`src/rtl/alu_mdu.sv`:
```
// rtl/alu_mdu.sv - execute-stage ALU with iterative MULTU/DIVU and HI/LO registers
module alu_mdu #(
    parameter int WIDTH = 32
) (
    input  logic             clk,
    input  logic             reset,
    input  logic [WIDTH-1:0] srca,
    input  logic [WIDTH-1:0] srcb,
    input  logic [3:0]       alucontrol,
    input  logic             start,
    output logic [WIDTH-1:0] aluresult,
    output logic             zero,
    output logic             busy,
    output logic             done,
    output logic [WIDTH-1:0] hi,
    output logic [WIDTH-1:0] lo
);
    localparam int CW = (WIDTH > 1) ? $clog2(WIDTH) : 1;
    localparam logic [CW-1:0] LAST = CW'(WIDTH - 1);

    localparam logic [3:0] OP_AND   = 4'b0000;
    localparam logic [3:0] OP_OR    = 4'b0001;
    localparam logic [3:0] OP_ADD   = 4'b0010;
    localparam logic [3:0] OP_XOR   = 4'b0011;
    localparam logic [3:0] OP_NOR   = 4'b0100;
    localparam logic [3:0] OP_SUB   = 4'b0110;
    localparam logic [3:0] OP_SLT   = 4'b0111;
    localparam logic [3:0] OP_MULTU = 4'b1000;
    localparam logic [3:0] OP_DIVU  = 4'b1001;
    localparam logic [3:0] OP_MFHI  = 4'b1010;
    localparam logic [3:0] OP_MFLO  = 4'b1011;
    localparam logic [3:0] OP_SLTU  = 4'b1111;

    typedef enum logic [1:0] {
        S_IDLE,
        S_RUN,
        S_DONE
    } state_t;

    state_t           state;
    logic             is_div;
    logic [WIDTH-1:0] acc;
    logic [WIDTH-1:0] quo;
    logic [WIDTH-1:0] opb;
    logic [CW-1:0]    count;

    logic             launch;
    logic [WIDTH:0]   mul_sum;
    logic [WIDTH:0]   div_shift;
    logic [WIDTH+1:0] div_diff;
    logic [WIDTH-1:0] nxt_acc;
    logic [WIDTH-1:0] nxt_quo;
    logic             slt_bit;

    assign launch = start && (state != S_RUN)
                    && (alucontrol == OP_MULTU || alucontrol == OP_DIVU);

    // acc holds the running high half (multiply) or partial remainder (divide);
    // quo holds the multiplier being shifted out, or the dividend/quotient.
    always_comb begin
        mul_sum   = {1'b0, acc} + (quo[0] ? {1'b0, opb} : {(WIDTH+1){1'b0}});
        div_shift = {acc, quo[WIDTH-1]};
        div_diff  = {1'b0, div_shift} - {2'b00, opb};
        nxt_acc   = '0;
        nxt_quo   = '0;
        if (is_div) begin
            if (div_diff[WIDTH+1]) begin
                nxt_acc = div_shift[WIDTH-1:0];
                nxt_quo = {quo[WIDTH-2:0], 1'b0};
            end else begin
                nxt_acc = div_diff[WIDTH-1:0];
                nxt_quo = {quo[WIDTH-2:0], 1'b1};
            end
        end else begin
            nxt_acc = mul_sum[WIDTH:1];
            nxt_quo = {mul_sum[0], quo[WIDTH-1:1]};
        end
    end

    always_ff @(posedge clk) begin
        if (reset) begin
            state  <= S_IDLE;
            busy   <= 1'b0;
            done   <= 1'b0;
            hi     <= '0;
            lo     <= '0;
            count  <= '0;
            acc    <= '0;
            quo    <= '0;
            opb    <= '0;
            is_div <= 1'b0;
        end else begin
            done <= 1'b0;
            case (state)
                S_IDLE, S_DONE: begin
                    if (launch) begin
                        state  <= S_RUN;
                        busy   <= 1'b1;
                        acc    <= '0;
                        quo    <= srca;
                        opb    <= srcb;
                        count  <= '0;
                        is_div <= (alucontrol == OP_DIVU);
                    end else begin
                        state <= S_IDLE;
                    end
                end
                S_RUN: begin
                    acc   <= nxt_acc;
                    quo   <= nxt_quo;
                    count <= count + 1'b1;
                    if (count == LAST) begin
                        hi    <= nxt_acc;
                        lo    <= nxt_quo;
                        state <= S_DONE;
                        busy  <= 1'b0;
                        done  <= 1'b1;
                    end
                end
                default: begin
                    state <= S_IDLE;
                    busy  <= 1'b0;
                end
            endcase
        end
    end

    assign slt_bit = ($signed(srca) < $signed(srcb));

    always_comb begin
        aluresult = '0;
        case (alucontrol)
            OP_AND:  aluresult = srca & srcb;
            OP_OR:   aluresult = srca | srcb;
            OP_ADD:  aluresult = srca + srcb;
            OP_XOR:  aluresult = srca ^ srcb;
            OP_NOR:  aluresult = ~(srca | srcb);
            OP_SUB:  aluresult = srca - srcb;
            OP_SLT:  aluresult = {{(WIDTH-1){1'b0}}, slt_bit};
            OP_SLTU: aluresult = {{(WIDTH-1){1'b0}}, (srca < srcb)};
            OP_MFHI: aluresult = hi;
            OP_MFLO: aluresult = lo;
            default: aluresult = '0;
        endcase
    end

    assign zero = (aluresult == '0);
endmodule

```
`config.mk`:
```
export PLATFORM = ihp-sg13g2
export DESIGN_NAME = alu_mdu
export DESIGN_NICKNAME = d
export VERILOG_FILES = /design/src/rtl/alu_mdu.sv
export SDC_FILE = /design/constraint.sdc
export NUM_CORES = 1
export LEC_CHECK = 0
export ABC_AREA = 1
export ABC_CLOCK_PERIOD_IN_PS = 5850
export BUFFER_PORTS_ARGS = -buffer_cell sg13g2_buf_2
export CORE_MARGIN = 18
export CORE_UTILIZATION = 51
export DETAILED_ROUTE_END_ITERATION = 6
export HOLD_SLACK_MARGIN = 0.05
export PLACE_DENSITY = 0.8
export RECOVER_POWER = 25
export SYNTH_ARGS = -nofsm -noshare
export SYNTH_HDL_FRONTEND = slang
export SYNTH_SLANG_ARGS = --single-unit
```
`constraint.sdc`:
```
create_clock -name clk -period 5.85 [get_ports clk]
set_input_delay 0.8775 -clock clk [delete_from_list [all_inputs] [get_ports clk]]
set_output_delay 0.8775 -clock clk [all_outputs]
set_load 0.02 [all_outputs]
```
`ihp-sg13g2_excerpts/config.mk`:
```
# From ihp-sg13g2/config.mk (excerpt)
# A value set with ?= is a default, which the design's own settings replace.
export DONT_USE_CELLS += \
sg13g2_lgcp_1 \
sg13g2_sighold \
sg13g2_slgcp_1 \
sg13g2_dfrbp_2
export MIN_ROUTING_LAYER    ?= Metal2
export MAX_ROUTING_LAYER    ?= Metal5
```
`ihp-sg13g2_excerpts/tech.lef`:
```
# From ihp-sg13g2/lef/sg13g2_tech.lef (excerpt)
LAYER Metal1
  TYPE ROUTING ;
  DIRECTION HORIZONTAL ;
  PITCH 0.42 ;
  WIDTH 0.16 ;
END Metal1
LAYER Metal2
  TYPE ROUTING ;
  DIRECTION VERTICAL ;
  PITCH 0.48 ;
  WIDTH 0.20 ;
END Metal2
LAYER Metal3
  TYPE ROUTING ;
  DIRECTION HORIZONTAL ;
  PITCH 0.42 ;
  WIDTH 0.20 ;
END Metal3
LAYER Metal4
  TYPE ROUTING ;
  DIRECTION VERTICAL ;
  PITCH 0.48 ;
  WIDTH 0.20 ;
END Metal4
LAYER Metal5
  TYPE ROUTING ;
  DIRECTION HORIZONTAL ;
  PITCH 0.42 ;
  WIDTH 0.20 ;
END Metal5
# From ihp-sg13g2/lef/sg13g2_stdcell.lef (excerpt)
SITE CoreSite
  CLASS CORE ;
  SIZE 0.48 BY 3.78 ;
END CoreSite
```
`ihp-sg13g2_excerpts/setRC.tcl`:
```
# From ihp-sg13g2/setRC.tcl (excerpt)
# Resistance in kohm and capacitance in pF, per um of wire. Final timing uses extracted values instead.
set_layer_rc -layer Metal2 -resistance 2.53519E-03 -capacitance 1.69121E-04
set_layer_rc -layer Metal3 -resistance 1.54329E-03 -capacitance 1.82832E-04
set_layer_rc -layer Metal4 -resistance 6.31424E-04 -capacitance 1.66454E-04
set_layer_rc -layer Metal5 -resistance 6.84051E-04 -capacitance 8.57431E-05
set_wire_rc -signal -resistance 2.07259E-03 -capacitance 1.73072E-04
set_wire_rc -clock -resistance 2.48603E-03 -capacitance 1.44812E-04
```
`ihp-sg13g2_excerpts/cells.lib`:
```
/* Excerpt of the cell library that the flow read, with its values unchanged. Cells: for some kinds
   of gate, the type with the most total area after synthesis of run 1. Some cells of the worst
   setup path after layout of run 1 are included. Some of that path's arcs have their delay table,
   in full. Further tables are examples, with their first few index points only. Other cells,
   attributes and tables are omitted. */
/* ihp-sg13g2/lib/sg13g2_stdcell_typ_1p20V_25C.lib */
library (sg13g2_stdcell_typ_1p20V_25C) {
  delay_model : table_lookup;
  capacitive_load_unit (1,pf);
  leakage_power_unit : "1pW";
  time_unit : "1ns";
  voltage_unit : "1V";
  nom_temperature : 25;
  nom_voltage : 1.2;
  operating_conditions (sg13g2_stdcell_typ_1p20V_25C) {
    process : 1;
    temperature : 25;
    voltage : 1.2;
  }
  power_lut_template (POWER_7x7ds1) {
    variable_1 : input_transition_time;
    variable_2 : total_output_net_capacitance;
  }
  lu_table_template (TIMING_DELAY_7x7ds1) {
    variable_1 : input_net_transition;
    variable_2 : total_output_net_capacitance;
  }
  power_lut_template (passive_POWER_7x1ds1) {
    variable_1 : input_transition_time;
  }
  cell (sg13g2_a21oi_1) {
    area : 9.072;
    cell_leakage_power : 114.477;
    pin (Y) {
      direction : "output";
      function : "!((A1*A2)+B1)";
    }
    pin (A1) {
      direction : "input";
      capacitance : 0.00301392;
    }
    pin (A2) {
      direction : "input";
      capacitance : 0.00304949;
    }
    pin (B1) {
      direction : "input";
      capacitance : 0.00287829;
    }
  }
  cell (sg13g2_dfrbpq_1) {
    area : 48.9888;
    cell_leakage_power : 510.516;
    pin (Q) {
      direction : "output";
      function : "IQ";
    }
    pin (CLK) {
      direction : "input";
      capacitance : 0.00276968;
      internal_power () {
        rise_power (passive_POWER_7x1ds1) {
          index_1 ("0.0186, 0.0966, 0.174");
          values ( \
            "0.0110468, 0.0106605, 0.0106869" \
          );
        }
      }
    }
    pin (D) {
      direction : "input";
      capacitance : 0.00141962;
    }
    pin (RESET_B) {
      direction : "input";
      capacitance : 0.00508666;
    }
    ff (IQ,IQN) {
      clear : "RESET_B'";
      clocked_on : "CLK";
      next_state : "D";
    }
  }
  cell (sg13g2_nand2_1) {
    area : 7.2576;
    cell_leakage_power : 81.2456;
    pin (Y) {
      direction : "output";
      function : "!(A*B)";
      internal_power () {
        related_pin : "B";
        rise_power (POWER_7x7ds1) {
          index_1 ("0.0186, 0.0966, 0.174");
          index_2 ("0.001, 0.0234, 0.039");
          values ( \
            "0.00191815, 0.00206323, 0.00203896", \
            "0.00176814, 0.00192937, 0.00193448", \
            "0.00188254, 0.00186873, 0.00190522" \
          );
        }
      }
    }
    pin (A) {
      direction : "input";
      capacitance : 0.00288593;
    }
    pin (B) {
      direction : "input";
      capacitance : 0.00297812;
    }
  }
  cell (sg13g2_nand4_1) {
    area : 10.8864;
    pin (Y) {
      direction : "output";
      function : "!(A*B*C*D)";
      timing () {
        related_pin : "D";
        timing_sense : negative_unate;
        timing_type : combinational;
        cell_fall (TIMING_DELAY_7x7ds1) {
          index_1 ("0.0186, 0.0966, 0.174, 0.3294, 0.6408, 1.263, 2.5074");
          index_2 ("0.001, 0.0234, 0.039, 0.0648, 0.108, 0.18, 0.3");
          values ( \
            "0.0829563, 0.26089, 0.383439, 0.585524, 0.924268, 1.4886, 2.429", \
            "0.108794, 0.289985, 0.412895, 0.615797, 0.954387, 1.51909, 2.45905", \
            "0.1265, 0.313436, 0.436884, 0.639755, 0.978807, 1.54337, 2.48389", \
            "0.15249, 0.354015, 0.480567, 0.684932, 1.02435, 1.58912, 2.53059", \
            "0.187634, 0.422377, 0.557601, 0.77073, 1.11463, 1.68012, 2.62139", \
            "0.228723, 0.531543, 0.685669, 0.918641, 1.28188, 1.86062, 2.80524", \
            "0.284925, 0.693449, 0.885356, 1.15815, 1.56272, 2.18255, 3.1595" \
          );
        }
      }
    }
    pin (A) {
      direction : "input";
      capacitance : 0.00287103;
    }
    pin (B) {
      direction : "input";
      capacitance : 0.00301034;
    }
    pin (C) {
      direction : "input";
      capacitance : 0.00302907;
    }
    pin (D) {
      direction : "input";
      capacitance : 0.00299934;
    }
  }
  cell (sg13g2_nor2_1) {
    area : 7.2576;
    pin (Y) {
      direction : "output";
      function : "!(A+B)";
      timing () {
        related_pin : "A";
        timing_sense : negative_unate;
        timing_type : combinational;
        cell_fall (TIMING_DELAY_7x7ds1) {
          index_1 ("0.0186, 0.0966, 0.174, 0.3294, 0.6408, 1.263, 2.5074");
          index_2 ("0.001, 0.0234, 0.039, 0.0648, 0.108, 0.18, 0.3");
          values ( \
            "0.025147, 0.0766595, 0.111257, 0.168277, 0.263659, 0.422567, 0.687349", \
            "0.0514367, 0.123247, 0.160424, 0.218452, 0.313842, 0.472716, 0.7375", \
            "0.0665129, 0.158645, 0.202051, 0.265063, 0.362905, 0.521918, 0.786488", \
            "0.0866908, 0.21205, 0.267323, 0.343777, 0.45335, 0.618683, 0.883989", \
            "0.113926, 0.290583, 0.365769, 0.466, 0.602317, 0.793894, 1.07699", \
            "0.148626, 0.400171, 0.507214, 0.64446, 0.829718, 1.07396, 1.41199", \
            "0.191444, 0.541828, 0.697173, 0.897456, 1.15292, 1.49153, 1.93182" \
          );
        }
      }
    }
    pin (A) {
      direction : "input";
      capacitance : 0.00304068;
    }
    pin (B) {
      direction : "input";
      capacitance : 0.00291906;
    }
  }
}
```
=== Word-level counts from Yosys, hierarchy flattened ===
Index checks and enable logic that the tools add are counted.

* Equality and inequality tests: 17
* Magnitude comparators: 2
* Reduce and logical (&&, ||, !) cells: 13
* $add $sub $neg: 5
* Muxes and demuxes: 19
* Bitwise gates (word level): 5

{| class="wikitable"
|+ Operators with widths
! operator !! count
|-
| 32-bit case mux with 10 select lines || 1
|-
| 32-bit two-way mux || 6
|-
| 32-bit case mux with 2 select lines || 2
|-
| 32-bit less-than comparator || 2
|-
| 33-bit by 32-bit subtractor with 34-bit output || 1
|-
| 32-bit by 32-bit adder with 33-bit output || 1
|-
| 32-bit adder || 1
|-
| 32-bit AND || 1
|-
| 32-bit logical NOT || 1
|-
| 32-bit NOT || 1
|-
| 32-bit OR || 1
|-
| 32-bit subtractor || 1
|-
| 32-bit XOR || 1
|-
| 4-bit equality test (second input constant) || 5
|-
| 4-bit by 3-bit equality test with 1-bit output (second input constant) || 3
|-
| 5-bit case mux with 2 select lines || 1
|-
| 4-bit by 2-bit equality test with 1-bit output (second input constant) || 2
|-
| 2-bit AND reduction || 4
|-
| 5-bit by 1-bit adder with 5-bit output (second input constant) || 1
|-
| 5-bit equality test (second input constant) || 1
|-
| 1-bit two-way mux || 5
|-
| 5-bit two-way mux || 1
|-
| 4-bit by 1-bit equality test with 1-bit output (second input constant) || 1
|-
| 4-bit logical NOT || 1
|-
| 13 further kinds || 16
|}

* Output and inout port bits: 99
* Bits of input ports: 71
* Logic and storage cells: 71
* Register bits: 170

=== Depth between registers and ports, before layout ===
Gate-level depths: netlist of run 1.

* Depth in word-level cells: 5
* Depth in mapped cells: 52

=== Least setup slack after synthesis of run 1 ===
OpenSTA, ideal clock, no wires.

* Path type: input port to output port
* Start point: input srcb[1]
* End point: output zero
* Stages on the path: 34
* Data arrival time: 3.626 ns
* Setup slack: 1.346 ns
* Buffers on the path: 1
* Required time: 4.973 ns
* Cell sequence: buf_8 > nor2_1 > nor2_2 > nand2_2 > nand2_2 > nand2_2 > nand2_2 > o21ai_1 > a21oi_2 > a21oi_2 > nand2b_1 > nand3_1 > a21oi_1 > nand3b_1 > nand3_1 > nor4_1 > nand2b_1 > nor2_1 > nor2b_1 > nand3_1 > nor2_1 > nand2_1 > nor2_1 > nand3_1 > nor3_1 > nand2_1 > nor3_2 > nand2_1 > nor2_1 > nor2b_1 > nand2_1 > nor2_2 > nand3_1 > nor2_2

{| class="wikitable"
|+ RTL lines
! element !! line !! source
|-
| start: declaration || 8 || <nowiki>input logic [WIDTH-1:0] srcb,</nowiki>
|-
| 32-bit subtractor or 32-bit adder (tied branches) || 138, 135 ||
|-
| 32-bit case mux with 10 select lines (*) || 132 || <nowiki>case (alucontrol)</nowiki>
|-
| named net aluresult[8] || 11 || <nowiki>output logic [WIDTH-1:0] aluresult,</nowiki>
|-
| 32-bit logical NOT (*) || 147 || <nowiki>assign zero = (aluresult == '0);</nowiki>
|-
| end: declaration || 12 || <nowiki>output logic zero,</nowiki>
|}

The timed path passes the listed nets; every way through them passes the cells marked *.

=== The excerpt's cells in the synthesized netlist of run 1 ===
{| class="wikitable"
|+ Cells by type
! library cell !! count !! area of all instances (um^2)
|-
| dfrbpq_1 || 170 || 8328.1
|-
| nand2_1 || 396 || 2874.0
|-
| a21oi_1 || 268 || 2431.3
|-
| nor2_1 || 200 || 1451.5
|-
| nand4_1 || 11 || 119.8
|-
| types not in the excerpt (30) || 1398 || 13107.1
|-
| all cells || 2443 || 28311.7
|}

=== Cell delays on the worst setup path of the routed design of run 1 ===
Loads are pin plus wire capacitance. Wire resistance can move a delay away from a plain table lookup.

* Path type: input port to output port
* Input arrival: 0.8775 ns

{| class="wikitable"
|+ Arc by arc
! library cell !! timing arc !! transitions !! wire delay to the input (ns) !! slew at the input (ns) !! fanout !! load (pF) !! arc delay (ns)
|-
| buf_1 || A->X || fall->fall || 0.0001 || 0.0001 || 4 || 0.0311 || 0.1164
|-
| inv_1 || A->Y || fall->rise || 0.0012 || 0.1020 || 8 || 0.0384 || 0.1730
|-
| buf_1 || A->X || rise->rise || 0.0005 || 0.1645 || 6 || 0.0408 || 0.2163
|-
| nor2_1 || A->Y || rise->fall || 0.0002 || 0.1719 || 2 || 0.0090 || 0.0988
|-
| inv_1 || A->Y || fall->rise || 0.0001 || 0.0649 || 1 || 0.0036 || 0.0412
|-
| nor2_1 || B->Y || rise->fall || 0.0000 || 0.0316 || 8 || 0.0429 || 0.1246
|-
| inv_1 || A->Y || fall->rise || 0.0009 || 0.1461 || 6 || 0.0294 || 0.1672
|-
| nor2_1 || A->Y || rise->fall || 0.0003 || 0.1404 || 1 || 0.0045 || 0.0731
|-
| o21ai_1 || A2->Y || fall->rise || 0.0000 || 0.0466 || 1 || 0.0046 || 0.0947
|-
| nand4_1 || D->Y || rise->fall || 0.0000 || 0.0833 || 2 || 0.0114 || 0.1882
|-
| nor3_1 || B->Y || fall->rise || 0.0001 || 0.1644 || 1 || 0.0036 || 0.1355
|-
| nand3b_1 || B->Y || rise->fall || 0.0000 || 0.1009 || 1 || 0.0069 || 0.1204
|-
| [... 8 more ...] || -- || -- || -- || -- || -- || -- || --
|-
| nand3_1 || A->Y || rise->fall || 0.0002 || 0.1011 || 1 || 0.0048 || 0.0960
|-
| nor3_1 || B->Y || fall->rise || 0.0000 || 0.0753 || 1 || 0.0045 || 0.1215
|-
| nand2_1 || A->Y || rise->fall || 0.0000 || 0.1064 || 1 || 0.0059 || 0.0800
|-
| nor3_2 || C->Y || fall->rise || 0.0000 || 0.0586 || 1 || 0.0042 || 0.0728
|-
| nand2_1 || A->Y || rise->fall || 0.0000 || 0.0755 || 1 || 0.0045 || 0.0635
|-
| nor2_1 || B->Y || fall->rise || 0.0000 || 0.0490 || 1 || 0.0037 || 0.0608
|-
| nor2b_1 || B_N->Y || rise->rise || 0.0000 || 0.0532 || 1 || 0.0035 || 0.1016
|-
| nand2_1 || A->Y || rise->fall || 0.0000 || 0.0657 || 1 || 0.0064 || 0.0693
|-
| nor2_2 || B->Y || fall->rise || 0.0000 || 0.0624 || 1 || 0.0046 || 0.0548
|-
| nand3_1 || A->Y || rise->fall || 0.0000 || 0.0444 || 1 || 0.0067 || 0.0881
|-
| nor2_2 || A->Y || fall->rise || 0.0000 || 0.0862 || 1 || 0.0083 || 0.0834
|-
| buf_2 || A->X || rise->rise || 0.0001 || 0.0569 || 1 || 0.0275 || 0.1150
|}

* Data arrival time: 4.3112 ns
* Required time: 4.9725 ns
* Setup slack: 0.6613 ns

==> results of run 1 <==
[state kept, by name, indices dropped and copies added (netlist names)]
| register | cells |
|---|---|
| acc | 32 |
| busy | 1 |
| count | 5 |
| done | 1 |
| hi | 32 |
| is_div | 1 |
| lo | 32 |
| opb | 32 |
| quo | 32 |
| state | 2 |
[final cells by class]
type / count / area [µm²] / share of cell area
repair buffers: 325 / 2549 / 0.08078
inverters: 275 / 1550 / 0.04910
clock buffers: 49 / 1504 / 0.04767
multi-input cells: 1806 / 16340 / 0.5177
clock inverters: 10 / 54.43 / 0.001725
tie cells: 170 / 1234 / 0.03910
flip-flops and latches: 170 / 8328 / 0.2639
[power breakdown]
part / switching, mW / total (mW) / internal (mW)
combinational: 0.349 / 0.507 / 0.158
clock: 0.429 / 1.25 / 0.817
sequential: 0.0146 / 1.62 / 1.61
total: 0.792 / 3.38 / 2.59
[layer usage]
| layer | track usage | share of wire | up-vias |
|---|---|---|---|
| Metal1 | - | - | 8663 |
| Metal3 | 0.1949 | 0.43 | 948 |
| Metal2 | 0.3107 | 0.48 | 7819 |
| Metal5 | 0 | 0.00041 | - |
| Metal4 | 0.01727 | 0.095 | 5 |
[placed cells by master (no fill, tap or decap), drive strengths merged]
| master | n |
|---|---|
| a22oi | 52 |
| nand3b | 19 |
| inv | 285 |
| nor3 | 41 |
| nand3 | 199 |
| o21ai | 262 |
| nor4 | 1 |
| a21o | 8 |
| dfrbpq | 170 |
| nor2 | 220 |
| a21oi | 282 |
| tiehi | 170 |
| a221oi | 23 |
| buf | 374 |
| nand2 | 529 |
| and2 | 5 |
| nand4 | 11 |
| nand2b | 63 |
| nor2b | 44 |
| xor2 | 10 |
| xnor2 | 37 |
[cells by family (layout without fill, tap and decap cells)]
logic type,Yosys count,after routing,synth area share
AO/OA/AOI/OAI,627,627,0.2123
AND/OR/NAND/NOR,1132,1132,0.3406
XOR/XNOR,47,47,0.02410
flip-flops,170,170,0.2942
buffers and inverters,466,659,0.1286
other,1,170,0.0002563
[per-stage QoR]
step	hold slack (ps)	power, mW	cell area, µm²
3_3_place_gp	294.6	2.119	30110
5_1_grt	332.3	3.487	31560
4_1_cts	311.8	3.371	31670
6_report	309.8	3.379	31560
3_5_place_dp	302.3	2.131	30110
2_1_floorplan	262.0	2.029	29540
[tightest hold or removal path, cell delays in order, from the launching register on]
cell and delay, ps:
dfrbpq_1 170, inv_1 50, a21oi_1 60
[worst max-delay path by stage]
stage | slack (ps) | from | endpoint
after floorplan | 1350 | srcb[1] | zero
after global placement | 900 | alucontrol[1] | zero
after detailed placement | 880 | alucontrol[1] | zero
after CTS | 820 | srca[1] | zero
after global routing | 420 | alucontrol[1] | zero
final | 660 | alucontrol[1] | zero
==> results_dict.tcl, run 1 <==
set metrics [dict create \
    fin_crit_ps 5189 \
    vias 17440 \
    finish.utilization 0.5725 \
    metal4_length_um 6897 \
    setup_violations 0 \
    start_util 0.5137 \
    clock-root-buffer "buf_8" \
    finalSetupTns_ps 0 \
    antenna_found_initial 0 \
    numCtsBuffers 49 \
    ant_nets 0 \
    ctsHoldBuffers 0 \
    avgViaCountPerCell 6.216 \
    wl_per_cell_um 25.93 \
    synth_ff_type "dfrbpq_1" \
    nFillCells 3171 \
    violations "fanout limit" \
    clockBufferDepth 3 \
    start_kind "input port" \
    ys_warn_count 1 \
    coreArea_um2 55120 \
    worstRegToRegCells 43 \
    grt_overflow 0 \
    clk_latency_ps 380 \
    syn_avg_cell_area_um2 11.59 \
    reg2reg_to "acc[8]" \
    firstDrtPassIters 5 \
    maxCapViolCount 0 \
    dieArea_um2 73780 \
    nets 2868 \
    max_stage_delay_ps 220 \
    synthTopCellsByArea "dfrbpq_1, nand2_1, a21oi_1" \
    core.rowCount 62 \
    cellPowerDensity_nw_per_um2 107.1 \
    crit_family "simple AND/OR/NAND/NOR gates" \
    hold_class "register to register" \
    ys_top_cells_by_count "nand2_1, a21oi_1, inv_1, o21ai_1, nor2_1" \
    max_freq_mhz 192.7 \
    reg2reg_setup_slack_ps 1610 \
    min_path_cells 2 \
    finalMaxSlewViolations 0 \
    cts_sinks 170 \
    crit_type "input port to output pin" \
    yosysMostFrequentCell "nand2_1" \
    setup_ws_ps 661.3 \
    hpwlAfterDp_um 59490 \
    final_cells 2805 \
    netlist_instances 2443 \
    synthToLayoutAreaGrowth_pct 11.45 \
    status "complete, but fails checks" \
    die_h_um 271.6 \
    post-cts-setup-buffer-count 0 \
    crit_path_max_fanout 8 \
    path_common_cell "nor2_1" \
    drt_wl_total_um 72720 \
    drv_fanout 1 \
    drt-metal2-wl_um 34860 \
    hp-start "quo[8]" \
    htreeDepth 5 \
    cp.required_ps 4970 \
    cp.depth 32 \
    n_tap_cell 0 \
    arrival_ps 4310 \
    rsz0062_at_grt "false" \
    total_leakage_power_nw 1621 \
    yosysUniqueCellTypes 35 \
    dpl.cell_count 2746 \
    cp-end-kind "output pin" \
    place.gp.congestion 0.6379 \
    grt_usage 0.1274 \
    grt_start_max_net_pins 17 \
    hold_violations 0 \
    clkSlewWorstSetupHoldPaths_ps 30 \
    pin_count 170 \
    antenna_cells 0 \
    yosysTopAreaCell "dfrbpq_1" \
    first_global_vias 16350 \
    drtIter0Drc 1512 \
    layout-drive-gt1-share 0.1237 \
    place_ws_ps 875.7 \
    hold_end "quo[8]" \
    syn_area_um2 28310 \
    skew_ps 10.68 \
    cp_slowest_cell "buf_1" \
    relSlewSlack 0.8217 \
    synth_seq_cells 170 \
    die_width_um 271.6 \
    route.detailed.drc 0 \
    cts_resized 0 \
    vdd_drop_max_uv 2838 \
    ys_seq_area_frac 0.2942 \
    synth.top_cell.area_share 0.2942 \
    dr_wl_metal3_um 30930 \
    worst-path-buf-inv 6 \
    timing.rr.start "quo[31]" \
    grt_first_pass_wirelength_um 110800 \
    tightest_slew_ps 447.2 \
    numPortBuffers 169 \
    cts_tree "built" \
    min_period_over_period 0.8870 \
]
Note: power is estimated with default switching activity, not from simulation.
==> run 2, diff against run 1 <==
--- a/config.mk
+++ b/config.mk
@@ -6,14 +6,15 @@
 export NUM_CORES = 1
 export LEC_CHECK = 0
 export ABC_AREA = 1
-export ABC_CLOCK_PERIOD_IN_PS = 5850
+export ABC_CLOCK_PERIOD_IN_PS = 4400
 export BUFFER_PORTS_ARGS = -buffer_cell sg13g2_buf_2
 export CORE_MARGIN = 18
 export CORE_UTILIZATION = 51
 export DETAILED_ROUTE_END_ITERATION = 6
 export HOLD_SLACK_MARGIN = 0.05
-export PLACE_DENSITY = 0.8
+export PLACE_DENSITY = 0.82
 export RECOVER_POWER = 25
+export REMOVE_ABC_BUFFERS = 1
 export SYNTH_ARGS = -nofsm -noshare
 export SYNTH_HDL_FRONTEND = slang
 export SYNTH_SLANG_ARGS = --single-unit
==> constraint.sdc (replaced) <==
create_clock -name clk -period 4.4 [get_ports clk]
set_input_delay 0.44 -clock clk [delete_from_list [all_inputs] [get_ports clk]]
set_output_delay 0.44 -clock clk [all_outputs]
set_load 0.02 [all_outputs]
==> results_dict.tcl, run 2 (synthesis gave the netlist of run 1 again) <==
set metrics [dict create \
    status "complete, but fails checks" \
    violations "fanout limit" \
    wl_per_cell_um 27.37 \
    antenna_found_initial 0 \
    vias 18330 \
    seq_area_um2 8328 \
    grt_first_pass_wirelength_um 116300 \
    synthToLayoutAreaGrowth_pct 13.15 \
    totalPowerFinal_mw 4.521 \
    antenna_cells 0 \
    place.gp.congestion 0.5603 \
    drv_fanout 1 \
    maxCapViolCount 0 \
    path_common_cell "nand2_2" \
    drt_wl_total_um 77610 \
    final_common_cell "nand2_1" \
    dieArea_um2 73780 \
    finalMaxSlewViolations 0 \
    numCtsBuffers 49 \
    die_h_um 271.6 \
    cts_tree "built" \
    drtIter0Drc 1541 \
    tightest_slew_ps 528.8 \
    crit_path_max_fanout 4 \
    firstDrtPassIters 5 \
    route.detailed.drc 0 \
    nFillCells 3150 \
    drt-metal2-wl_um 35180 \
    clk_latency_ps 380 \
    hpwlAfterDp_um 62490 \
    ctsHoldBuffers 0 \
    worst-path-buf-inv 3 \
    start_util 0.5137 \
    finalSetupTns_ps 0 \
    setup_violations 0 \
    relSlewSlack 0.7891 \
    crit_type "input port to output pin" \
    grt_overflow 0 \
    cts_sinks 170 \
    grt_usage 0.1342 \
    max_stage_delay_ps 150 \
    cp.required_ps 3960 \
    clock-root-buffer "buf_8" \
    cp_slowest_cell "a21oi_2" \
    first_global_vias 16860 \
    rsz0062_at_grt "true" \
    clkSlewWorstSetupHoldPaths_ps 30 \
    start_kind "input port" \
    grt_start_max_net_pins 17 \
    core.rowCount 62 \
    dr_wl_metal3_um 33160 \
    vdd_drop_max_uv 2980 \
    metal4_length_um 9033 \
    coreArea_um2 55120 \
    min_period_over_period 0.9880 \
    clockBufferDepth 3 \
    htreeDepth 5 \
    max_freq_mhz 230.0 \
    multiInputGateArea_um2 16450 \
    hold_violations 0 \
    cellPowerDensity_nw_per_um2 141.1 \
    fin_crit_ps 4347 \
    ant_nets 0 \
    finish.utilization 0.5812 \
    avgViaCountPerCell 6.465 \
    total_leakage_power_nw 1600 \
    numPortBuffers 169 \
    whs_ps 281.9 \
    die_width_um 271.6 \
    arrival_ps 3910 \
    layout-drive-gt1-share 0.1403 \
    crit_family "simple AND/OR/NAND/NOR gates" \
    n_tap_cell 0 \
    dpl_cell_area_um2 30140 \
    cp-end-kind "output pin" \
    nets 2899 \
    mostFrequentLayoutCells "nand2_1, inv_1, a21oi_1" \
    pin_count 170 \
    skew_ps 10.77 \
    final_area_um2 32040 \
    hold_class "input port to register" \
]
## run 2: cell types whose count changed in the layout (fill, tap and decap cells not counted), moves of 3 or more
cell,change
inv_1,-3
nor2b_2,+5
nor2_2,+5
nor2b_1,-5
buf_1,+9
nand2_2,+8
nand2_1,-8
buf_2,+18
a21oi_2,+5
inv_2,+3
a21oi_1,-5
nor2_1,-5
## run 2: layout make-up
class / instances / share of cell area
inverters: 275 / 0.04854
flip-flops and latches: 170 / 0.2600
tie cells: 170 / 0.03851
clock inverters: 10 / 0.001699
multi-input cells: 1806 / 0.5136
clock buffers: 49 / 0.04695
repair buffers: 356 / 0.09073
## run 2: metal layers
layer	vias up	global-route usage	part of all wire
Metal4	19	0.01488	0.12
Metal1	8713	-	-
Metal3	1261	0.2057	0.43
Metal5	-	0.001126	0.0031
Metal2	8341	0.3289	0.45
## run 2: final timing paths
check | from | to | slack [ps] | depth (start not counted)
max | srcb[1] | zero | 50 | 40
min | srca[1] | quo[1] | 280 | 3
max reg2reg | quo[31] | hi[9] | 400 | 41
min reg2reg | state[0] | busy | 300 | 1
## run 2: worst min-delay path: cells and delay by family
family          cells  cell delay [ps]
compound gates      2              120
buf+inv             1               60
## run 2: report_power, final
part | switching (mW) | internal, mW | total [mW]
clock network | 0.561 | 1.09 | 1.65
logic | 0.487 | 0.224 | 0.712
registers | 0.0195 | 2.14 | 2.16
total | 1.07 | 3.45 | 4.52
## run 2: metrics by stage
step	instances	worst slack [ps]
after floorplan	2421	-727.6
after global placement	2750	130.9
after detailed placement	2750	-4.220
after CTS	2809	50.15
after global routing	2836	-211.8
final	2836	53.01
## run 2: timing repair
item | in CTS | in global routing
endpoints found under the setup margin | 1 | 3
pin swaps | 0 | 28
gates resized for setup | 1 | 37
setup buffers | 0 | 27
gates cloned | 0 | 0
==> run 3, diff against run 2 <==
--- a/config.mk
+++ b/config.mk
@@ -8,8 +8,10 @@
 export ABC_AREA = 1
 export ABC_CLOCK_PERIOD_IN_PS = 4400
 export BUFFER_PORTS_ARGS = -buffer_cell sg13g2_buf_2
+export CORE_ASPECT_RATIO = 1.1
 export CORE_MARGIN = 18
 export CORE_UTILIZATION = 51
+export CTS_BUF_LIST = sg13g2_buf_4 sg13g2_buf_8
 export DETAILED_ROUTE_END_ITERATION = 6
 export HOLD_SLACK_MARGIN = 0.05
 export PLACE_DENSITY = 0.82
==> results_dict.tcl, run 3 (synthesis gave the netlist of run 1 again) <==
set metrics [dict create \
    relSlewSlack 0.8146 \
    hold_end "busy" \
    multiInputGateArea_um2 16410 \
    path_common_cell "nand2_2" \
    clk_latency_ps 310 \
    dr_wl_metal3_um 31890 \
    antenna_found_initial 0 \
    mostFrequentLayoutCells "nand2_1, inv_1, a21oi_1" \
    finalMaxSlewViolations 0 \
    coreArea_um2 55080 \
    violations "fanout limit" \
    min_path_cells 1 \
    n_tap_cell 0 \
    avgViaCountPerCell 6.451 \
    dieArea_um2 73800 \
    clock-root-buffer "buf_8" \
    clockBufferDepth 3 \
    grt_first_pass_wirelength_um 117700 \
    crit_type "input port to output pin" \
    grt_start_max_net_pins 17 \
    die_width_um 260.7 \
    wl_per_cell_um 27.42 \
    drt_wl_total_um 77520 \
    reg2reg_setup_slack_ps 380 \
    metal4_length_um 9496 \
    place.gp.congestion 0.5369 \
    max_stage_delay_ps 130 \
    clkSlewWorstSetupHoldPaths_ps 30 \
    drt-metal2-wl_um 35900 \
    nets 2890 \
    fin_crit_ps 4196 \
    setup_ws_ps 203.8 \
    grt_usage 0.1349 \
    cp.required_ps 3960 \
    status "complete, but fails checks" \
    ctsHoldBuffers 0 \
    maxCapViolCount 0 \
    timing.rr.start "quo[31]" \
    pin_count 170 \
    synthToLayoutAreaGrowth_pct 11.05 \
    crit_path_max_fanout 5 \
    numCtsBuffers 49 \
    nFillCells 3227 \
    finalSetupTns_ps 0 \
    htreeDepth 5 \
    cts_sinks 170 \
    layout-drive-gt1-share 0.1295 \
    drv_fanout 1 \
    place_ws_ps 81.50 \
    tightest_slew_ps 464.8 \
    hold_class "register to register" \
    skew_ps 8.238 \
    cellPowerDensity_nw_per_um2 133.3 \
    seq_area_um2 8328 \
    antenna_cells 0 \
    start_kind "input port" \
    arrival_ps 3760 \
    final_cells 2827 \
    first_global_vias 16890 \
    grt_overflow 0 \
    route.detailed.drc 0 \
    ant_nets 0 \
    drtIter0Drc 1534 \
    numPortBuffers 169 \
    setup_violations 0 \
    final_common_cell "nand2_1" \
    max_freq_mhz 238.3 \
    firstDrtPassIters 5 \
    cts_tree "built" \
    hold_violations 0 \
    core.rowCount 65 \
    finish.utilization 0.5709 \
    total_leakage_power_nw 1605 \
    cp-end-kind "output pin" \
    die_h_um 283.1 \
    reg2reg_to "acc[12]" \
    vdd_drop_max_uv 4476 \
    hpwlAfterDp_um 63030 \
    dpl.cell_count 2752 \
    start_util 0.5141 \
    vias 18240 \
    min_period_over_period 0.9537 \
    worstRegToRegCells 41 \
    hp-start "state[0]" \
    cp_slowest_cell "xnor2_1" \
]
==> run 3: cell types whose count changed in the layout (fill, tap and decap cells not counted), sizes merged <==
cell	delta
buf	-9
==> run 3: worst max path at each step <==
stage | slack [ps] | start | to
after global placement | 190 | srcb[1] | zero
after detailed placement | 80 | srcb[1] | zero
after floorplan | -730 | state[0] | lo[10]
after CTS | 70 | srcb[1] | zero
final | 200 | srcb[1] | zero
after global routing | -20 | srcb[1] | zero
==> run 3: final cells by class <==
class	instances	share of cell area
Clock buffer	49	0.03676
Clock inverter	10	0.001731
Inverter	275	0.04939
Multi-Input combinational cell	1806	0.5218
Sequential cell	170	0.2649
Tie cell	170	0.03924
Timing Repair Buffer	347	0.08627
==> run 3: what timing repair did <==
action | in CTS | in global routing
endpoints found under the setup margin | 0 | 1
setup buffers | 0 | 16
gates resized for setup | 0 | 18
==> run 3: critical path, delay by kind of cell <==
kind / cells / cell delay [ps]
AND/OR/NAND/NOR: 50 / 3000
XOR/XNOR: 1 / 130
buffers and inverters: 2 / 200
==> run 3: through the flow <==
step / power (mW) / hold WS [ps] / area [µm²]
2_1_floorplan: 2.610 / 263.7 / 27450
3_3_place_gp: 2.827 / 283.4 / 30160
3_5_place_dp: 2.849 / 275.1 / 30160
4_1_cts: 4.166 / 292.5 / 31370
5_1_grt: 4.335 / 303.4 / 31440
6_report: 4.192 / 294.5 / 31440
==> run 3: per-layer routing <==
layer / global-route usage / part of all wire / vias up
Metal1: - / - / 8712
Metal3: 0.1990 / 0.41 / 1302
Metal2: 0.3436 / 0.46 / 8188
Metal4: 0.01440 / 0.12 / 34
Metal5: 0 / 0.0030 / -
==> run 3: power by group <==
part           internal [mW]  total (mW)  switching [mW]
sequential              2.14        2.16          0.0186
combinational          0.219       0.702           0.483
clock                  0.823        1.33           0.507
